**config.mk**
```make
export PLATFORM = ihp-sg13g2
export DESIGN_NAME = fabric_irq_ctrl
export DESIGN_NICKNAME = d
export VERILOG_FILES = /design/src/rtl/fabric_irq_ctrl.sv
export SDC_FILE = /design/constraint.sdc
export NUM_CORES = 1
export LEC_CHECK = 0
export BUFFER_PORTS_ARGS = -buffer_cell sg13g2_buf_2
export CAP_MARGIN = 20
export CORE_AREA = 20 20 83 86
export CTS_CLUSTER_DIAMETER = 60
export CTS_CLUSTER_SIZE = 5
export DETAILED_ROUTE_END_ITERATION = 16
export DIE_AREA = 0 0 103 106
export GPL_TIMING_DRIVEN = 0
export PLACE_DENSITY_LB_ADDON = 0.08
export SYNTH_ARGS = -nofsm -noshare
export SYNTH_HDL_FRONTEND = slang
export SYNTH_SLANG_ARGS = --single-unit
```
**constraint.sdc**
```tcl
create_clock -name UserCLK -period 1.2 [get_ports UserCLK]
set_input_delay 0.18 -clock UserCLK [delete_from_list [all_inputs] [get_ports UserCLK]]
set_output_delay 0.18 -clock UserCLK [all_outputs]
set_load 0.01 [all_outputs]
```
**src/rtl/fabric_irq_ctrl.sv**
```systemverilog
// Fabric IRQ controller: synchronises fabric IRQ lines, latches edge/level pending bits and
// arbitrates one masked request with an ack handshake. Optional: IRQ_ROUND_ROBIN_EN.
module fabric_irq_ctrl #(
  parameter int unsigned NUM_IRQ     = 4,
  parameter int unsigned ID_W        = 2,
  parameter int unsigned SYNC_STAGES = 2
) (
  input  logic               UserCLK,
  input  logic               reset,
  input  logic               CONFIGURED,
  input  logic [NUM_IRQ-1:0] irq_in,
  input  logic [NUM_IRQ-1:0] irq_edge_mode,
  input  logic [NUM_IRQ-1:0] irq_mask,
  input  logic               irq_ack,
  output logic               irq_req,
  output logic [ID_W-1:0]    irq_id,
  output logic [NUM_IRQ-1:0] irq_pending
);

  typedef enum logic [1:0] {StIdle, StReq, StHold} state_e;

  state_e               state_q;
  logic                 irq_req_q;
  logic [ID_W-1:0]      irq_id_q;

  logic [NUM_IRQ-1:0]   sync_q [SYNC_STAGES];
  logic [NUM_IRQ-1:0]   sync_val;
  logic [NUM_IRQ-1:0]   prev_q;
  logic [NUM_IRQ-1:0]   sticky_q, sticky_d;
  logic [NUM_IRQ-1:0]   edge_set;
  logic [NUM_IRQ-1:0]   ack_clr;
  logic [NUM_IRQ-1:0]   level_pend;
  logic [NUM_IRQ-1:0]   eligible;
  logic                 ack_fire;
  logic                 found;
  logic [ID_W-1:0]      winner;

  // ---------------------------------------------------------------------------
  // Input synchronisers
  // ---------------------------------------------------------------------------
  always_ff @(posedge UserCLK or posedge reset) begin
    if (reset) begin
      for (int i = 0; i < int'(SYNC_STAGES); i++) begin
        sync_q[i] <= '0;
      end
    end else begin
      sync_q[0] <= irq_in;
      for (int i = 1; i < int'(SYNC_STAGES); i++) begin
        sync_q[i] <= sync_q[i-1];
      end
    end
  end

  assign sync_val = sync_q[SYNC_STAGES-1];

  // prev tracks even while unconfigured so a line already high at configure is not an edge.
  always_ff @(posedge UserCLK or posedge reset) begin
    if (reset) begin
      prev_q <= '0;
    end else begin
      prev_q <= sync_val;
    end
  end

  // ---------------------------------------------------------------------------
  // Pending bits
  // ---------------------------------------------------------------------------
  assign ack_fire = (state_q == StReq) && irq_ack;
  assign edge_set = irq_edge_mode & sync_val & ~prev_q & {NUM_IRQ{CONFIGURED}};
  assign ack_clr  = ack_fire ? (NUM_IRQ'(1) << irq_id_q) : '0;

  always_comb begin
    sticky_d = '0;
    if (CONFIGURED) begin
      // Set wins over clear so an edge landing on the ack cycle is kept.
      sticky_d = (sticky_q & ~ack_clr) | edge_set;
    end
  end

  always_ff @(posedge UserCLK or posedge reset) begin
    if (reset) begin
      sticky_q <= '0;
    end else begin
      sticky_q <= sticky_d;
    end
  end

  assign level_pend  = ~irq_edge_mode & sync_val;
  assign irq_pending = ((irq_edge_mode & sticky_q) | level_pend) & {NUM_IRQ{CONFIGURED}};
  assign eligible    = irq_pending & irq_mask;

  // ---------------------------------------------------------------------------
  // Arbitration
  // ---------------------------------------------------------------------------
`ifdef IRQ_ROUND_ROBIN_EN
  logic [ID_W-1:0]    last_grant_q;
  logic [ID_W:0]      rr_base;
  logic [ID_W:0]      rr_sum;
  logic [NUM_IRQ-1:0] rr_rot;

  always_ff @(posedge UserCLK or posedge reset) begin
    if (reset) begin
      last_grant_q <= '0;
    end else if (CONFIGURED && ack_fire) begin
      last_grant_q <= irq_id_q;
    end
  end

  // Rotate so bit 0 is the line after the last grant, then pick the lowest set bit.
  always_comb begin
    found   = 1'b0;
    winner  = '0;
    rr_sum  = '0;
    rr_base = {1'b0, last_grant_q} + 1'b1;
    if (rr_base >= (ID_W+1)'(NUM_IRQ)) begin
      rr_base = '0;
    end
    rr_rot = NUM_IRQ'({eligible, eligible} >> rr_base);
    for (int j = 0; j < int'(NUM_IRQ); j++) begin
      if (!found && rr_rot[j]) begin
        found  = 1'b1;
        rr_sum = rr_base + (ID_W+1)'(j);
      end
    end
    if (rr_sum >= (ID_W+1)'(NUM_IRQ)) begin
      rr_sum = rr_sum - (ID_W+1)'(NUM_IRQ);
    end
    winner = rr_sum[ID_W-1:0];
  end
`else
  always_comb begin
    found  = 1'b0;
    winner = '0;
    for (int i = 0; i < int'(NUM_IRQ); i++) begin
      if (!found && eligible[i]) begin
        found  = 1'b1;
        winner = ID_W'(i);
      end
    end
  end
`endif

  // ---------------------------------------------------------------------------
  // Request / ack FSM
  // ---------------------------------------------------------------------------
  always_ff @(posedge UserCLK or posedge reset) begin
    if (reset) begin
      state_q   <= StIdle;
      irq_req_q <= 1'b0;
      irq_id_q  <= '0;
    end else if (!CONFIGURED) begin
      state_q   <= StIdle;
      irq_req_q <= 1'b0;
    end else begin
      case (state_q)
        StIdle: begin
          if (found) begin
            irq_id_q  <= winner;
            irq_req_q <= 1'b1;
            state_q   <= StReq;
          end
        end
        StReq: begin
          if (irq_ack) begin
            irq_req_q <= 1'b0;
            state_q   <= StHold;
          end
        end
        StHold: begin
          state_q <= StIdle;
        end
        default: begin
          irq_req_q <= 1'b0;
          state_q   <= StIdle;
        end
      endcase
    end
  end

  assign irq_req = irq_req_q;
  assign irq_id  = irq_id_q;

endmodule

```
==> After elaboration in Yosys (flattened, before gate mapping) <==
Index checks and enable logic that the tools add are counted.
{ "word_totals": {"latch_bits": 0, "mem_bits_rw": 0, "elab_cells": 54, "output_inout_bits": 7, "in_bits": 16, "n_memories": 0, "rom_bits": 0, "register_bits": 21} }
{ "classes": {"shifts": 1, "n_eq_ne": 5, "n_reduce_logical": 11, "mul": 0, "add_sub_neg": 0, "order_cmp": 0, "n_bitwise": 13, "n_mux": 17, "div": 0} }
{ "op_table": {"columns": ["op", "count"], "rows": [
  ["4-bit AND", 8],
  ["4-bit NOT", 3],
  ["2-bit two-way mux", 5],
  ["1-bit two-way mux", 8],
  ["4-bit two-way mux", 2],
  ["4-bit bitwise OR", 2],
  ["3-bit != test, second input constant", 2],
  ["3-bit AND reduction", 2],
  ["1-bit logical AND", 4],
  ["2-bit case mux with 2 select lines", 1],
  ["1-bit by 2-bit left shift with 4-bit output, first input constant", 1],
  ["1-bit zero test", 3],
  ["1-bit case mux with 3 select lines", 1],
  ["2-bit by 1-bit == test with 1-bit output, second input constant", 1],
  ["2-bit == test, second input constant", 1],
  ["2-bit zero test", 1],
  ["2-bit != test, second input constant", 1],
  ["2-bit AND reduction", 1]
]} }

==> Logic depth before layout (Yosys ltp) <==
Gate-level depths: netlist of the first run.
{ "logic_depth": {"ltp_word": 18, "ltp_mapped": 5, "ltp_nobuf": 4} }

==> Worst setup path before layout of the first run <==
Ideal clock, no wire load.
{ "synth_path": {"path_kind": "register -> register", "from": "register state_q[0]", "to": "register sticky_q[0]", "synth_period_minus_slack_ps": 720, "required_ps": 1075, "stages_incl_launch_ff": 5, "setup_ps": 125, "n_path_buf": 0, "arrival_time_ps": 595, "setup_slack_ps": 480, "cell_sequence": "dfrbpq_1 > nand3b_1 > nand2b_1 > o21ai_1 > a21oi_1"} }
{ "synth_via": {"elab_chain_len": 7} }
{ "synth_lines": {"columns": ["item", "line_no", "rtl"], "rows": [
  ["start: declaration", "22", "state_e state_q;"],
  ["start signal: assignment", "148", "state_q <= StIdle;"],
  ["start signal: assignment", "152", "state_q <= StIdle;"],
  ["start signal: assignment", "160", "state_q <= StReq;"],
  ["2-bit by 1-bit == test with 1-bit output", "68", "assign ack_fire = (state_q == StReq) && irq_ack;"],
  ["1-bit logical AND", "68", null],
  ["4-bit two-way mux", "70", "assign ack_clr = ack_fire ? (NUM_IRQ'(1) << irq_id_q) : '0;"],
  ["4-bit NOT", "76", "sticky_d = (sticky_q & ~ack_clr) | edge_set;"],
  ["4-bit AND", "76", null],
  ["4-bit bitwise OR", "76", null],
  ["4-bit two-way mux", "74", "if (CONFIGURED) begin"],
  ["net sticky_d[0]", "29", "logic [NUM_IRQ-1:0] sticky_q, sticky_d;"],
  ["end signal: assignment", "84", "sticky_q <= sticky_d;"],
  ["end: declaration", "29", null]
]} }
The timed path passes the listed nets, and every way through them passes these cells.
A chain may end at the register's enable or synchronous reset.

==> Worst setup path after layout of the first run <==
{ "layout_path": {"from": "register sync_q, in the netlist sync_val[1]", "to": "output irq_pending[1]"} }
{ "layout_via": {"elab_chain_len": 3} }
{ "layout_lines": {"columns": ["item", "line_no", "rtl"], "rows": [
  ["start: declaration", "26", "logic [NUM_IRQ-1:0] sync_q [SYNC_STAGES];"],
  ["start signal: indexed assignment", "49", "sync_q[i] <= sync_q[i-1];"],
  ["4-bit AND", "88", "assign level_pend = ~irq_edge_mode & sync_val;"],
  ["4-bit bitwise OR", "89", "assign irq_pending = ((irq_edge_mode & sticky_q) | level_pend) & {NUM_IRQ{CONFIGURED}};"],
  ["4-bit AND", "89", null],
  ["end: declaration", "17", "output logic [NUM_IRQ-1:0] irq_pending"]
]} }
Every way passes these cells.

==> summary.md, run 1 <==
| Metric | Value |
|---|---|
| Status | complete, no violations |
| CTS Sinks | 21 |
| Final Cycle Share | 74.7% |
| Tmin final | 0.896 ns |
| Unrepaired setup endpoints after global routing | false |
| Worst hold path type | in2reg |
| Combinational power share | 11.0% |
| Post-Syn Instances | 77 |
| PwrDens | 763 nW/µm² |
| Initial antenna violation count | 0 |
| Count leader, synth | dfrbpq_1 |
| Metal4 WL | 9 µm |
| DR iter-0 viols | 44 |
| Post-CTS sizing | 0 |
| Switching Share | 18.3% |
| Fin Setup TNS | 0 ns |
| Clk pwr share | 17.1% |
| Internal power | 1170 µW |
| Ys flop type | dfrbpq_1 |
| Worst IR Drop VDD | 7640 µV |
| Worst-path maximum fanout | 3 |
| Leakage | 0.126 µW |
| Final Hold Vio Count | 0 |
| Fmax | 1120 MHz |
| Tap Count | 0 |
| Least-Margin Pin Slew | 0.219 ns |
| Fin. max-slew vios | 0 |
| Setup violators final | 0 |
| CP required | 1.02 ns |
| WP data arrival | 0.72 ns |
| Register share of total power | 71.9% |
| Via count | 649 |
| Synthesized cell area | 1590 µm² |
| Top post-synthesis cells by area | dfrbpq_1, and2_1, mux2_1 |
| Syn avg cell area | 20.6 µm² |
| Starting Density | 42.0% |
| Placeable Area | 3770 µm² |
| DRC Markers | 0 |
| Metal3 WL | 1.26 mm |
| Global-route wire length before repair | 4.53 mm |
| Share of cells above drive strength 1 | 27.0% |
| HPWL Detailed | 2.20 mm |
| Placed Area | 1810 µm² |
| Nets | 126 |
| Post-DRT Antenna Nets | 0 |
| DRT Metal2 WL | 1.53 mm |
| Die height | 106 µm |
| Slew HR | 91.3% |
| CTS H-tree lvls | 2 |
| Die X | 103 µm |
| Share of the synthesized area in the top cell type | 64.9% |
| Vias in the first global route | 722 |
| Largest net degree at the start of global routing | 9 |
| CTS tree | done |
| Post-synthesis cell type count | 16 |
| Total wire length | 2.80 mm |
| GRT Residual Overflow | 0 |
| Clock Tree Root | buf_2 |
| Maxcap violations | 0 |
| Clk buf depth | 2 |
| Commonest cells in the netlist | dfrbpq_1, and2_1, o21ai_1 |
| Num CTS Buffers | 5 |
| Die area | 10,900 µm² |
| Sequential fraction of the synthesis area | 64.9% |
| 1st-pass router iterations | 4 |
| Wirelength per Cell | 25.2 µm |
| Fillers | 230 |
| Syn Nets | 93 |
| GRT Overall Usage | 3.96% |
| Hold Buf Count CTS | 0 |
| Max-fanout violation count | 0 |
| P&R area growth vs syn | 18.3% |
| Worst Setup Start Kind | register |
| Postcts setup bufs | 0 |
| Ant. Diodes | 0 |
| Io pins | 23 |
| Vias per cell | 5.85 |
| Clock Pin Slew Worst Setup and Hold Paths | 0.06 ns |
| Clock latency on the worst-skew pair | 0.20 ns |
| GPL Wtd Cong | 0.501 |
| Synth Warn # | 1 |
| Switching power of the nets | 262 µW |
| Post-synth top area cell | dfrbpq_1 |
| Fin Clk Skew | 0.00502 ns |
| Synthesis-stage register bit count | 21 |
| Row cnt | 16 |
| Setup CP Type | reg2out |
| Number of port buffers | 22 |
| Finished Cell Area | 1880 µm² |
| Crit. End Element | output port |
==> path summary, 6_finish.rpt <==
check | startpoint | to | slack (ns) | cells after the start
hold / removal | irq_in[0] | sync_q[4] | 0.06 | 1
min in group asynchronous | reset | sticky_q[2] | 0.20 | 2
setup / recovery | sync_val[1] | irq_pending[1] | 0.30 | 3
hold reg to reg | sync_q[5] | sync_val[1] | 0.20 | 0
setup reg to reg | state_q[0] | sticky_q[1] | 0.33 | 4
max in group asynchronous | reset | sync_q[4] | 0.45 | 4
==> worst max-delay path, cell delays in order (launching register included) <==
cell      delay, ns
dfrbpq_1       0.21
mux2_1         0.13
and2_1         0.10
buf_2          0.08
==> power groups by stage <==
| stage | registers (µW) | logic, µW | clock network (µW) |
|---|---|---|---|
| after global placement | 1040 | 155 | 0 |
| after global routing | 1030 | 175 | 287 |
| after floorplan | 1040 | 83.9 | 0 |
| after detailed placement | 1040 | 159 | 0 |
| final | 1030 | 157 | 245 |
| after CTS | 1030 | 161 | 253 |
==> final cells by class <==
| class | count | area [µm²] | share of cell area [%] |
|---|---|---|---|
| clock buffers | 5 | 45.4 | 2.42 |
| flip-flops and latches | 21 | 1030 | 54.8 |
| plain buffers | 1 | 23.6 | 1.26 |
| clock inverters | 3 | 16.3 | 0.870 |
| multi-input cells | 50 | 504 | 26.9 |
| repair buffers | 26 | 229 | 12.2 |
| inverters | 5 | 29.0 | 1.55 |
==> placed cells by master, fill, tap and decap left out <==
master    synthesis  layout
o21ai_1           6       6
nand3b_1          5       5
dfrbpq_1         21      21
a22oi_1           3       3
nand2_1           2       2
buf_2             0      27
mux2_1            4       4
or2_2             1       1
buf_8             1       1
a21oi_1           5       5
and2_1           11      11
inv_2             1       1
nor3_1            2       2
buf_1             0       4
inv_1             4       7
nand2b_1          5       5
nand3_1           2       2
nor2_1            4       4
==> routing by layer <==
layer | up-vias | part of all wire, % | GRT usage [%]
Metal1 | 342 | - | -
Metal2 | 301 | 55 | 10.2
Metal3 | 6 | 45 | 6.22
Metal4 | 0 | 0.32 | 0
Metal5 | - | 0 | 0
==> metrics by stage <==
stage	std cells	power [µW]	util [%]	hold slack [ns]	worst slack, ns
finish	111	1430	49.7	0.0634	0.304
global route	111	1500	49.7	0.0362	0.224
CTS	111	1440	49.7	0.0581	0.288
detailed placement	103	1200	48.1	0.188	0.222
global placement	99	1200	47.3	0.184	0.242
floorplan	77	1130	-	0.184	0.464
==> logic make-up (layout without fill, tap and decap cells) <==
family | count (synthesis) | count (layout) | synth area share [%]
and+or+nand+nor | 32 | 32 | 18.9
DFF | 21 | 21 | 64.9
AOI/OAI and AO/OA | 14 | 14 | 8.35
buffers and inverters | 6 | 40 | 3.32
muxes | 4 | 4 | 4.58
==> registers in the layout, indices dropped and copies added (netlist names) <==
signal    cells
prev_q        4
sticky_q      4
sync_q        4
sync_val      4
irq_id        2
state_q       2
irq_req       1
Power figures use the tool's default switching activity.
==> run 2: changes to the inputs <==
- ABC_AREA: unset -> 1
- clock period: 1.2 -> 0.8 ns (I/O delays scaled with it)
==> run 2 against run 1 <==
Against the previous run: non-clock buffer count is 12 higher; via count is 11% higher; clock skew is 0.0020 ns higher; largest cell class unchanged; cell area is 14% higher; global-route usage is 0.18 points higher; wire length is 4.4% higher; critical endpoint is now irq_id[0]; clock power is 48% higher; power is 55% higher; critical path depth is 5 higher; the flow now finishes with violations (negative setup slack); combinational power is 97% higher; highest routed layer unchanged; core utilization is 7.1 points higher.
==> summary.md, run 2 <==
| Metric | Value |
|---|---|
| Status | finished with violations |
| Failing checks | negative setup slack |
| Final Hold Vio Count | 0 |
| Clk buf depth | 2 |
| Vias in the first global route | 778 |
| Synthesized cell area | 1690 µm² |
| Count leader, synth | dfrbpq_1 |
| Commonest cells in the netlist | dfrbpq_1, inv_1, nor2_1, nand2_1, nand2_2 |
| Tmin final | 0.841 ns |
| Synth Warn # | 1 |
| Max-fanout violation count | 0 |
| Number of port buffers | 22 |
| Starting Density | 44.8% |
| Die height | 106 µm |
| GRT Residual Overflow | 0 |
| CTS Sinks | 21 |
| Metal4 usage | 0% |
| Crit. End Element | register |
| Total wire length | 2.92 mm |
| Post-synth top area cell | dfrbpq_1 |
| Wirelength per Cell | 20.7 µm |
| Via count | 721 |
| Die area | 10,900 µm² |
| Vias per cell | 5.11 |
| CP most frequent cell | nand2_2 |
| CP required | 0.87 ns |
| Post-Syn Instances | 94 |
| Syn avg cell area | 18.0 µm² |
| Worst hold path startpoint | irq_ack |
| DRC Markers | 0 |
| Fin. max-slew vios | 0 |
| Most common cell after layout, fill and taps aside | buf_2 |
| Cell breakdown of the critical path | nor2_1 > nor4_2 > inv_2 > nand2_2 > nand2_2 > nand2_2 > nand2_2 > o21ai_1 |
| Fin Clk Skew | 0.00707 ns |
| Placed cells | 121 |
| Global-route wire length before repair | 4.77 mm |
| Most frequent cells in the layout | buf_2, dfrbpq_1, buf_1 |
| Crit-path slowest cell | dfrbpq_1 |
| Setup violators final | 3 |
| Sequential fraction of the synthesis area | 60.8% |
| Worst Setup Start Kind | register |
| Largest net degree at the start of global routing | 9 |
| Tap Count | 0 |
| Worst R2R Start | sync_val[1] |
| Routing usage on Metal3 | 6.39% |
| GRT Overall Usage | 4.14% |
| Busiest layer in global routing | Metal2 |
| Final Cycle Share | 105% |
| Nets | 156 |
| Worst-path maximum fanout | 3 |
| Io pins | 23 |
| Metal2 Usage GRT | 10.9% |
| Setup CP Type | reg2reg |
| Row cnt | 16 |
| Least-Margin Pin Slew | 0.237 ns |
| P&R area growth vs syn | 26.8% |
| Placeable Area | 3770 µm² |
| Ant. Diodes | 0 |
| Worst hold path type | in2reg |
| Clock latency on the worst-skew pair | 0.20 ns |
| Non-Filler Instances | 141 |
| Final worst setup slack | -0.0414 ns |
| DR iter-0 viols | 26 |
| Fmax | 1190 MHz |
| Synthesis-stage register bit count | 21 |
| Crit path buf inv count | 1 |
| Largest delay contributor family on the critical path | simple AND/OR/NAND/NOR gates |
| Initial antenna violation count | 0 |
| WP data arrival | 0.92 ns |
| CP max stage delay | 0.20 ns |
| Post-synthesis cell type count | 19 |
| Maxcap violations | 0 |
| 1st-pass router iterations | 4 |
| WHS | 0.0823 ns |
| GPL Wtd Cong | 0.509 |
| Share of the synthesized area in the top cell type | 60.8% |
| Unrepaired setup endpoints after global routing | true |
| Syn Nets | 110 |
| Leakage | 0.113 µW |
| Share of cells above drive strength 1 | 39.0% |
| Slew HR | 90.6% |
| Num CTS Buffers | 5 |
| Top post-synthesis cells by area | dfrbpq_1, nand2_2, nor2_1 |
| CTS tree | done |
| Clock Pin Slew Worst Setup and Hold Paths | 0.07 ns |
| Worst Setup SP | sync_val[1] |
| Die X | 103 µm |
| HPWL Detailed | 2.25 mm |
| Clock Tree Root | buf_2 |
| PwrDens | 1040 nW/µm² |
| Post-DRT Antenna Nets | 0 |
| CTS H-tree lvls | 2 |
| Worst IR Drop VDD | 8000 µV |
| Ys flop type | dfrbpq_1 |
run 2: path summary, 6_finish.rpt:
| kind | cells past startpoint | slack (ns) | endpoint |
|---|---|---|---|
| max in group asynchronous | 4 | 0.28 | sticky_q[0] |
| setup reg to reg | 8 | -0.04 | irq_id[0] |
| min in group asynchronous | 3 | 0.22 | sync_val[3] |
| hold reg to reg | 0 | 0.20 | sync_val[3] |
| setup / recovery | 8 | -0.04 | irq_id[0] |
| hold / removal | 3 | 0.08 | state_q[1] |
run 2: power by group:
group | switching (µW) | total, µW | internal [µW]
clock | 227 | 363 | 136
sequential | 38.6 | 1550 | 1510
combinational | 168 | 309 | 140
total | 434 | 2220 | 1790
run 2: metal layers:
layer	wire length, µm	vias up
Metal5	0	-
Metal4	23	0
Metal3	1310	6
Metal2	1580	305
Metal1	-	410
run 2: layout make-up:
class	instances	area [µm²]
flip-flops and latches	21	1030
clock buffers	5	45.4
inverters	13	90.7
fillers	213	1630
multi-input cells	60	599
clock inverters	3	16.3
repair buffers	39	361
run 2: worst register-to-register path, stage delays in order, from the launching register on:
cell and delay [ns]:
dfrbpq_1 0.20, nor2_1 0.05, nor4_2 0.16, inv_2 0.07, nand2_2 0.05, nand2_2 0.05, nand2_2 0.06, nand2_2 0.05
o21ai_1 0.04
run 2: cells by family (layout without fill, tap and decap cells):
logic type             count (synthesis)  after routing  share of synthesized area (%)
AND/OR/NAND/NOR                       51             51                           29.1
flip-flops                            21             21                           60.8
buffers and inverters                 13             60                           5.15
AO/OA/AOI/OAI                          9              9                           4.93
run 2: through the flow:
stage               utilization (%)  total power [µW]  instance area, µm²  setup TNS [ns]  setup WS, ns
CTS                            54.9              2210                2070          -0.142       -0.0462
detailed placement             51.1              1850                1930           -1.27        -0.295
global placement               50.1              1840                1890           -2.14       -0.0918
floorplan                         -              1730                1690               0        0.0419
global route                   56.8              2310                2140          -0.501        -0.110
finish                         56.8              2220                2140         -0.0712       -0.0414
run 2: timing repair:
item                                    in CTS  in global routing
endpoints found under the setup margin      12                 13
endpoints found under the hold margin        1                  3
setup buffers                                7                  1
hold buffers                                 1                  3
gates resized for setup                      5                  5
pin swaps                                    7                  8
==> run 3: changes to the inputs <==
- MAX_ROUTING_LAYER: unset -> Metal4
==> run 3 against run 2 <==
Against the previous run: the flow still finishes with violations (negative setup slack); core utilization unchanged; clock skew increased by 0.0011 ns; critical path type unchanged; largest cell class unchanged; clock power about the same; critical endpoint unchanged; count of clock-buffer cells in the layout unchanged; highest routed layer unchanged; register-to-register slack about the same; critical path depth unchanged; cell count unchanged; hold slack improved by 0.0013 ns.
==> summary.md, run 3 (synthesis gave the netlist of run 2 again) <==
| Metric | Value |
|---|---|
| Post-DRT Antenna Nets | 0 |
| Clock Tree Root | buf_2 |
| CTS Sinks | 21 |
| Slew HR | 90.6% |
| Share of cells above drive strength 1 | 39.0% |
| DP Worst Slack | -0.295 ns |
| Unrepaired setup endpoints after global routing | true |
| GPL Wtd Cong | 0.629 |
| GRT Overall Usage | 5.82% |
| GRT Residual Overflow | 0 |
| Die height | 106 µm |
| Clk buf depth | 2 |
| Most common cell after layout, fill and taps aside | buf_2 |
| Non-Filler Instances | 141 |
| Die X | 103 µm |
| Global-route wire length before repair | 4.77 mm |
| Fin. max-slew vios | 0 |
| Largest net degree at the start of global routing | 9 |
| Worst Setup Start Kind | register |
| Die area | 10,900 µm² |
| CTS tree | done |
| Metal3 WL | 1.31 mm |
| Total wire length | 2.92 mm |
| Worst hold path type | in2reg |
| Leakage | 0.113 µW |
| Crit. End Element | register |
| Setup CP Type | reg2reg |
| CP required | 0.87 ns |
| Placeable Area | 3770 µm² |
| Final Power | 2220 µW |
| WHS | 0.0836 ns |
| Status | finished with violations |
| Placed cells | 121 |
| Clock Pin Slew Worst Setup and Hold Paths | 0.07 ns |
| Worst R2R Setup Slack | -0.04 ns |
| Failing checks | negative setup slack |
| Maxcap violations | 0 |
| Via count | 726 |
| Fin util | 56.8% |
| DR iter-0 viols | 21 |
| Ant. Diodes | 0 |
| Tap Count | 0 |
| Final Cycle Share | 105% |
| Metal4 WL | 31 µm |
| Worst-path maximum fanout | 3 |
| Num CTS Buffers | 5 |
| Fin Clk Skew | 0.00813 ns |
| Worst IR Drop VDD | 7990 µV |
| Starting Density | 44.8% |
| Clock latency on the worst-skew pair | 0.20 ns |
| Nets | 156 |
| Io pins | 23 |
| Vias per cell | 5.15 |
| Fillers | 213 |
| CTS H-tree lvls | 2 |
| P&R area growth vs syn | 26.8% |
| HPWL Detailed | 2.25 mm |
| PwrDens | 1040 nW/µm² |
| Tmin final | 0.840 ns |
| Max-fanout violation count | 0 |
| Row cnt | 16 |
| Final Hold Vio Count | 0 |
| Number of port buffers | 22 |
| Setup violators final | 3 |
| WP data arrival | 0.91 ns |
| DRC Markers | 0 |
| Least-Margin Pin Slew | 0.235 ns |
| Initial antenna violation count | 0 |
| Most frequent cells in the layout | buf_2, dfrbpq_1, buf_1 |
| Wirelength per Cell | 20.7 µm |
| 1st-pass router iterations | 4 |
| Final worst setup slack | -0.0396 ns |
| DRT Metal2 WL | 1.57 mm |
| Vias in the first global route | 785 |
| Fmax | 1190 MHz |
[run 3: cell counts in the layout (fill, tap and decap cells not counted)]
Identical to the previous run, type by type.
[run 3: path summary, 6_finish.rpt]
kind / start / endpoint / cells past startpoint
max: sync_val[0] / irq_id[0] / 8
min: irq_ack / state_q[1] / 3
max reg2reg: sync_val[0] / irq_id[0] / 8
min reg2reg: sync_q[7] / sync_val[3] / 0
max in group asynchronous: reset / sticky_q[0] / 4
min in group asynchronous: reset / sync_val[3] / 3
[run 3: layer usage]
layer	part of all wire (%)	track usage, %
Metal4	1.1	0
Metal2	54	10.9
Metal3	45	6.39
Metal5	0	-
[run 3: per-stage QoR]
step | TNS [ns] | instance area (µm²)
floorplan | 0 | 1690
global placement | -2.14 | 1890
detailed placement | -1.27 | 1930
CTS | -0.142 | 2070
global route | -0.501 | 2140
finish | -0.0644 | 2140
[run 3: what timing repair did]
item	in CTS	in global routing
hold buffers	1	3
gates cloned	0	0
setup buffers	7	1
endpoints found under the setup margin	12	13
pin swaps	7	8
hold endpoints to repair	1	3
resized for setup	5	5
[run 3: layout make-up]
type | instances | area, µm² | area share, %
multi-input combinational | 60 | 599 | 27.9
timing repair buffer | 39 | 361 | 16.8
inverter | 13 | 90.7 | 4.23
sequential | 21 | 1030 | 48.1
clock buffer | 5 | 45.4 | 2.12
clock inverter | 3 | 16.3 | 0.761
[run 3: where the power goes]
group	internal [µW]	switching [µW]	total, µW
sequential	1510	38.3	1550
combinational	140	168	308
clock	136	227	364
total	1790	433	2220
[run 3: worst max-delay path, stage by stage (launching register included)]
cell	delay [ns]
dfrbpq_2	0.20
nor2_2	0.04
nor4_2	0.17
inv_1	0.08
nand2_2	0.04
nand2_2	0.05
nand2_2	0.06
nand2_2	0.05
o21ai_1	0.04
